===== src/rtl/uart_tx_ctrl.sv =====
// uart_tx_ctrl: UART frame controller for an external 8-bit PISO shifter.
//   Accepts a byte over valid/ready, strobes the PISO load/shift, and sends
//   start, 8 data bits LSB first (from piso_y), optional parity, stop bit(s).
//   Optional feature macro: UART_PARITY_EN (adds the PARITY state and par_q).
//   Parameters: CLKS_PER_BIT (>=2), STOP_BITS (1 or 2), PARITY_ODD (0 even, 1 odd).
//   Ports: clk, rst (async active-low), tx_data/tx_valid/tx_ready (input byte),
//          piso_load/piso_shift/piso_y (PISO link), tx (serial line), busy.
module uart_tx_ctrl #(
  parameter int CLKS_PER_BIT = 16,
  parameter int STOP_BITS    = 1,
  parameter bit PARITY_ODD   = 1'b0
) (
  input  logic       clk,
  input  logic       rst,
  input  logic [7:0] tx_data,
  input  logic       tx_valid,
  output logic       tx_ready,
  output logic       piso_load,
  output logic       piso_shift,
  input  logic       piso_y,
  output logic       tx,
  output logic       busy
);
  localparam int CW = $clog2(CLKS_PER_BIT);
`ifdef UART_PARITY_EN
  typedef enum logic [2:0] {IDLE, START, DATA, PARITY, STOP} state_t;
`else
  typedef enum logic [2:0] {IDLE, START, DATA, STOP} state_t;
`endif
  state_t state_q, state_d;
  logic [CW-1:0] cnt_q, cnt_d;
  logic [2:0] bit_q, bit_d;
  logic wrap;
  assign wrap = cnt_q == CW'(CLKS_PER_BIT - 1);
  assign tx_ready = state_q == IDLE;
  assign busy = state_q != IDLE;
  assign piso_load = tx_valid & tx_ready;
  // Shift at the end of START and of data bits 0..6 so piso_y leads each bit.
  assign piso_shift = wrap & ((state_q == START) | ((state_q == DATA) & (bit_q != 3'd7)));
`ifdef UART_PARITY_EN
  logic par_q, par_d;
  assign par_d = piso_load ? (^tx_data) ^ PARITY_ODD : par_q;
  assign tx = (state_q == START) ? 1'b0 : (state_q == DATA) ? piso_y : (state_q == PARITY) ? par_q : 1'b1;
  always_ff @(posedge clk or negedge rst)
    if (!rst) par_q <= 1'b0;
    else par_q <= par_d;
`else
  logic unused;
  assign unused = ^{PARITY_ODD, tx_data};
  assign tx = (state_q == START) ? 1'b0 : (state_q == DATA) ? piso_y : 1'b1;
`endif
  // bit_q counts data bits in DATA, then stop bits in STOP (it wraps 7->0 on leaving DATA).
  always_comb begin
    state_d = state_q;
    cnt_d = wrap ? '0 : cnt_q + CW'(1);
    bit_d = bit_q;
    case (state_q)
      IDLE: begin
        cnt_d = '0;
        bit_d = '0;
        state_d = piso_load ? START : IDLE;
      end
      START: state_d = wrap ? DATA : START;
      DATA: if (wrap) begin
        bit_d = bit_q + 3'd1;
`ifdef UART_PARITY_EN
        state_d = (bit_q == 3'd7) ? PARITY : DATA;
`else
        state_d = (bit_q == 3'd7) ? STOP : DATA;
`endif
      end
`ifdef UART_PARITY_EN
      PARITY: state_d = wrap ? STOP : PARITY;
`endif
      STOP: if (wrap) begin
        bit_d = bit_q + 3'd1;
        state_d = (bit_q == 3'(STOP_BITS - 1)) ? IDLE : STOP;
      end
      default: state_d = IDLE;
    endcase
  end
  always_ff @(posedge clk or negedge rst)
    if (!rst) begin
      state_q <= IDLE;
      cnt_q <= '0;
      bit_q <= '0;
    end else begin
      state_q <= state_d;
      cnt_q <= cnt_d;
      bit_q <= bit_d;
    end
endmodule


===== config.mk =====
export PLATFORM = asap7
export DESIGN_NAME = uart_tx_ctrl
export DESIGN_NICKNAME = d
export VERILOG_FILES = /design/src/rtl/uart_tx_ctrl.sv
export SDC_FILE = /design/constraint.sdc
export NUM_CORES = 1
export LEC_CHECK = 0
export ABC_AREA = 1
export BUFFER_PORTS_ARGS = -buffer_cell BUFx4_ASAP7_75t_R
export CAP_MARGIN = 0
export CORE_MARGIN = 1
export CORE_UTILIZATION = 49
export CORNER = TC
export CTS_BUF_LIST = BUFx2_ASAP7_75t_R
export DETAILED_ROUTE_END_ITERATION = 10
export PLACE_DENSITY = 0.78
export SLEW_MARGIN = 30
export SYNTH_ARGS = -nofsm -noshare
export SYNTH_HDL_FRONTEND = slang
export SYNTH_SLANG_ARGS = --single-unit

===== constraint.sdc =====
# times in ps, capacitances in fF
create_clock -name clk -period 200 [get_ports clk]
set_clock_uncertainty 10 [all_clocks]
set_input_delay 10 -clock clk [delete_from_list [all_inputs] [get_ports clk]]
set_output_delay 10 -clock clk [all_outputs]
set_load 1 [all_outputs]

==> flow_metrics.py <==
metrics = {
    "run": {
        "maxCapViolations": 0,
    },
    "routing": {
        "dr_wl_m4_um": 16,
        "wl_m3_um": 101,
        "first_iter_violations": 37,
        "vias_per_cell": 5.11,
        "firstDrtPassIters": 2,
        "wire_per_inst_um": 1.34,
        "drc": 0,
        "wl_um": 183,
        "wirelength_m2_um": 60,
        "num_vias": 700,
        "postRouteAntennaNets": 0,
    },
    "placement": {
        "dp.cells": 116,
        "dpl_cell_area_um2": 11.1,
        "hpwl_um": 112,
        "gp_congestion": 0.481,
        "place_ws_ps": -1.57,
        "port_buffers": 8,
    },
    "grt": {
        "grt_pass1_wl_um": 281,
        "overflow": 0,
        "grt_pass1_vias": 704,
        "track_usage": 0.0625,
        "grt_max_degree": 10,
    },
    "logic_synthesis": {
        "synthTopCellsByArea": "DFFASRHQNx1, NAND2x1, OAI21x1",
        "syn_avg_cell_area_um2": 0.132,
        "netlist_area_um2": 8.60,
        "ys.warnings.count": 1,
        "synth_top_area_frac": 0.397,
        "synthCells": 65,
        "yosysMostFrequentCell": "NAND2x1",
        "ys_seq_elements": 9,
        "async_flop_share": 1.00,
        "synth_common_cells": "NAND2x1, DFFASRHQNx1, NOR2x1, OAI21x1, INVx1",
        "synth_top_area_cell": "DFFASRHQNx1",
        "synth_flop_cell": "DFFASRHQNx1",
        "ys_types": 18,
        "yosysSeqAreaShare": 0.397,
    },
    "timing": {
        "finalMaxSlewViolations": 0,
        "fmax_mhz": 4440,
        "min_period_ps": 225,
        "grt_setup_unrepaired": "true",
        "finalSetupViolations": 12,
        "worstMarginPinSlew_ps": 44.0,
        "final_hold_viol_count": 0,
        "fin_crit_sh": 1.13,
        "relSlewSlack": 0.862,
        "setup_slack_ps": -25.0,
        "finalSetupTns_ps": -159,
    },
    "floorplanning": {
        "top_level_ports": 17,
        "dieArea_um2": 38.3,
        "core.rowCount": 15,
        "coreArea_um2": 16.8,
        "die_y_um": 6.19,
        "start_util": 0.511,
        "die-width_um": 6.19,
    },
    "cts": {
        "root_buffer": "BUFx2",
        "cts_made_buffers": 3,
        "cts_tree": "built",
        "clock_latency_ps": 40,
        "clock-sinks": 9,
        "clk_path_buf_depth": 2,
        "clk_pin_slew_ps": 21,
        "htree_levels": 1,
    },
    "critical_path": {
        "critPathMaxStageDelay_ps": 72,
        "cp-end-kind": "output pin",
        "path_max_fanout": 4,
        "worstSetupPathType": "reg -> out",
        "crit_required_ps": 180,
        "crit_arrival_ps": 205,
        "startpoint_type": "flop",
        "slowest_stage": "DFFASRHQNx1",
        "crit_chain": "INVx2, NAND2x2, AO21x1, AOI21x1, BUFx4f",
    },
    "pwr": {
        "powerDensity_nw_per_um2": 5790,
        "pwr-share-clk": 0.479,
        "p_switching_mw": 0.0243,
        "power_leakage_nw": 16.5,
        "pwr-share-seq": 0.442,
        "irDropWorstVdd_v": 0.00293,
        "switching_share": 0.309,
        "power.internal_mw": 0.0545,
        "combPwrFrac": 0.079,
    },
    "layout": {
        "utilization": 0.809,
        "stdcell_area_um2": 13.6,
        "layout.cells.non_filler": 137,
        "antenna_cells_inserted": 0,
        "drive_gt1_frac": 0.477,
        "nets": 120,
        "fill_cells": 72,
        "area_growth_pct": 58.3,
    },
    "worst_hold_path": {
        "min_path_type": "in -> async",
    },
    "outcome": {
        "violations": "setup timing",
        "status": "finished with violations",
    },
}
critical path, delay by kind of cell, from the launching register on:
family,cells,cell delay [ps]
buf+inv,2,39
simple gates,1,14
compound gates,2,40
flops,1,72
layout make-up:
| type | count | area, um^2 | area share |
|---|---|---|---|
| tie | 9 | 0.394 | 0.0289 |
| multi-input combinational | 45 | 4.78 | 0.351 |
| timing repair buffer | 31 | 3.34 | 0.245 |
| clock inverter | 1 | 0.0583 | 0.00428 |
| sequential | 9 | 3.41 | 0.251 |
| inverter | 9 | 0.539 | 0.0396 |
| tap | 30 | 0.875 | 0.0642 |
| clock buffer | 3 | 0.219 | 0.0161 |
power by group through the flow:
stage | Clock (mW) | Combinational [mW] | Sequential [mW]
3_5_place_dp | 0 | 0.00474 | 0.0359
2_1_floorplan | 0 | 0.00160 | 0.0359
5_1_grt | 0.0394 | 0.00655 | 0.0348
4_1_cts | 0.0375 | 0.00616 | 0.0349
3_3_place_gp | 0 | 0.00475 | 0.0359
6_report | 0.0377 | 0.00623 | 0.0349
routing by layer:
metal,track usage,vias to the layer above,part of all wire
M1,-,275,-
M6,0,0,0
M2,0.124,370,0.33
M5,0.0216,0,0.027
M7,0,-,0
M4,0.0281,10,0.087
M3,0.131,45,0.55
path summary, 6_finish.rpt:
path,from,to,slack [ps],cells after the start
max,state_q[1],piso_shift,-25,5
min,rst,cnt_q[0],7,4
max reg2reg,state_q[1],state_q[0],-18,7
min reg2reg,state_q[0],state_q[0],73,3
max in group asynchronous,rst,state_q[0],156,4
min in group clk,tx_valid,state_q[0],25,6
layout by cell type, fill, tap and decap left out, types with 2 or more instances in the layout:
cell,instances
NAND2x2,4
INVx2,4
BUFx6f,7
NOR2x1,6
NOR2x2,2
TIEHIx1,9
INVx1,5
OA21x2,2
BUFx3,15
OAI21x1,8
AND3x1,3
OR3x1,2
AND2x4,2
DFFASRHQNx1,9
BUFx4,4
NAND2x1,12
BUFx2,6
logic make-up after synthesis:
logic type	after synthesis	share of synthesized area
compound gates	12	0.156
buf+inv	10	0.0763
other cells	1	0.00508
simple gates	33	0.366
flops	9	0.397
metrics by stage:
stage               total power, mW  hold WS, ps
finish                       0.0788         6.97
global route                 0.0808         7.38
CTS                          0.0786         7.23
detailed placement           0.0406         2.73
global placement             0.0406         2.89
floorplan                    0.0375        -21.2
sequential cells by signal, indices dropped and copies added, names as in the netlist:
register  flops
state_q       2
bit_q         3
cnt_q         4
what timing repair did:
action                                  CTS  global route
resized for setup                        13             7
pin swaps                                 5             6
endpoints found under the setup margin    6            12
hold endpoints to repair                  9             0
hold buffers                              3             0
setup buffers                            14             2
(Power assumes the default switching activity.)
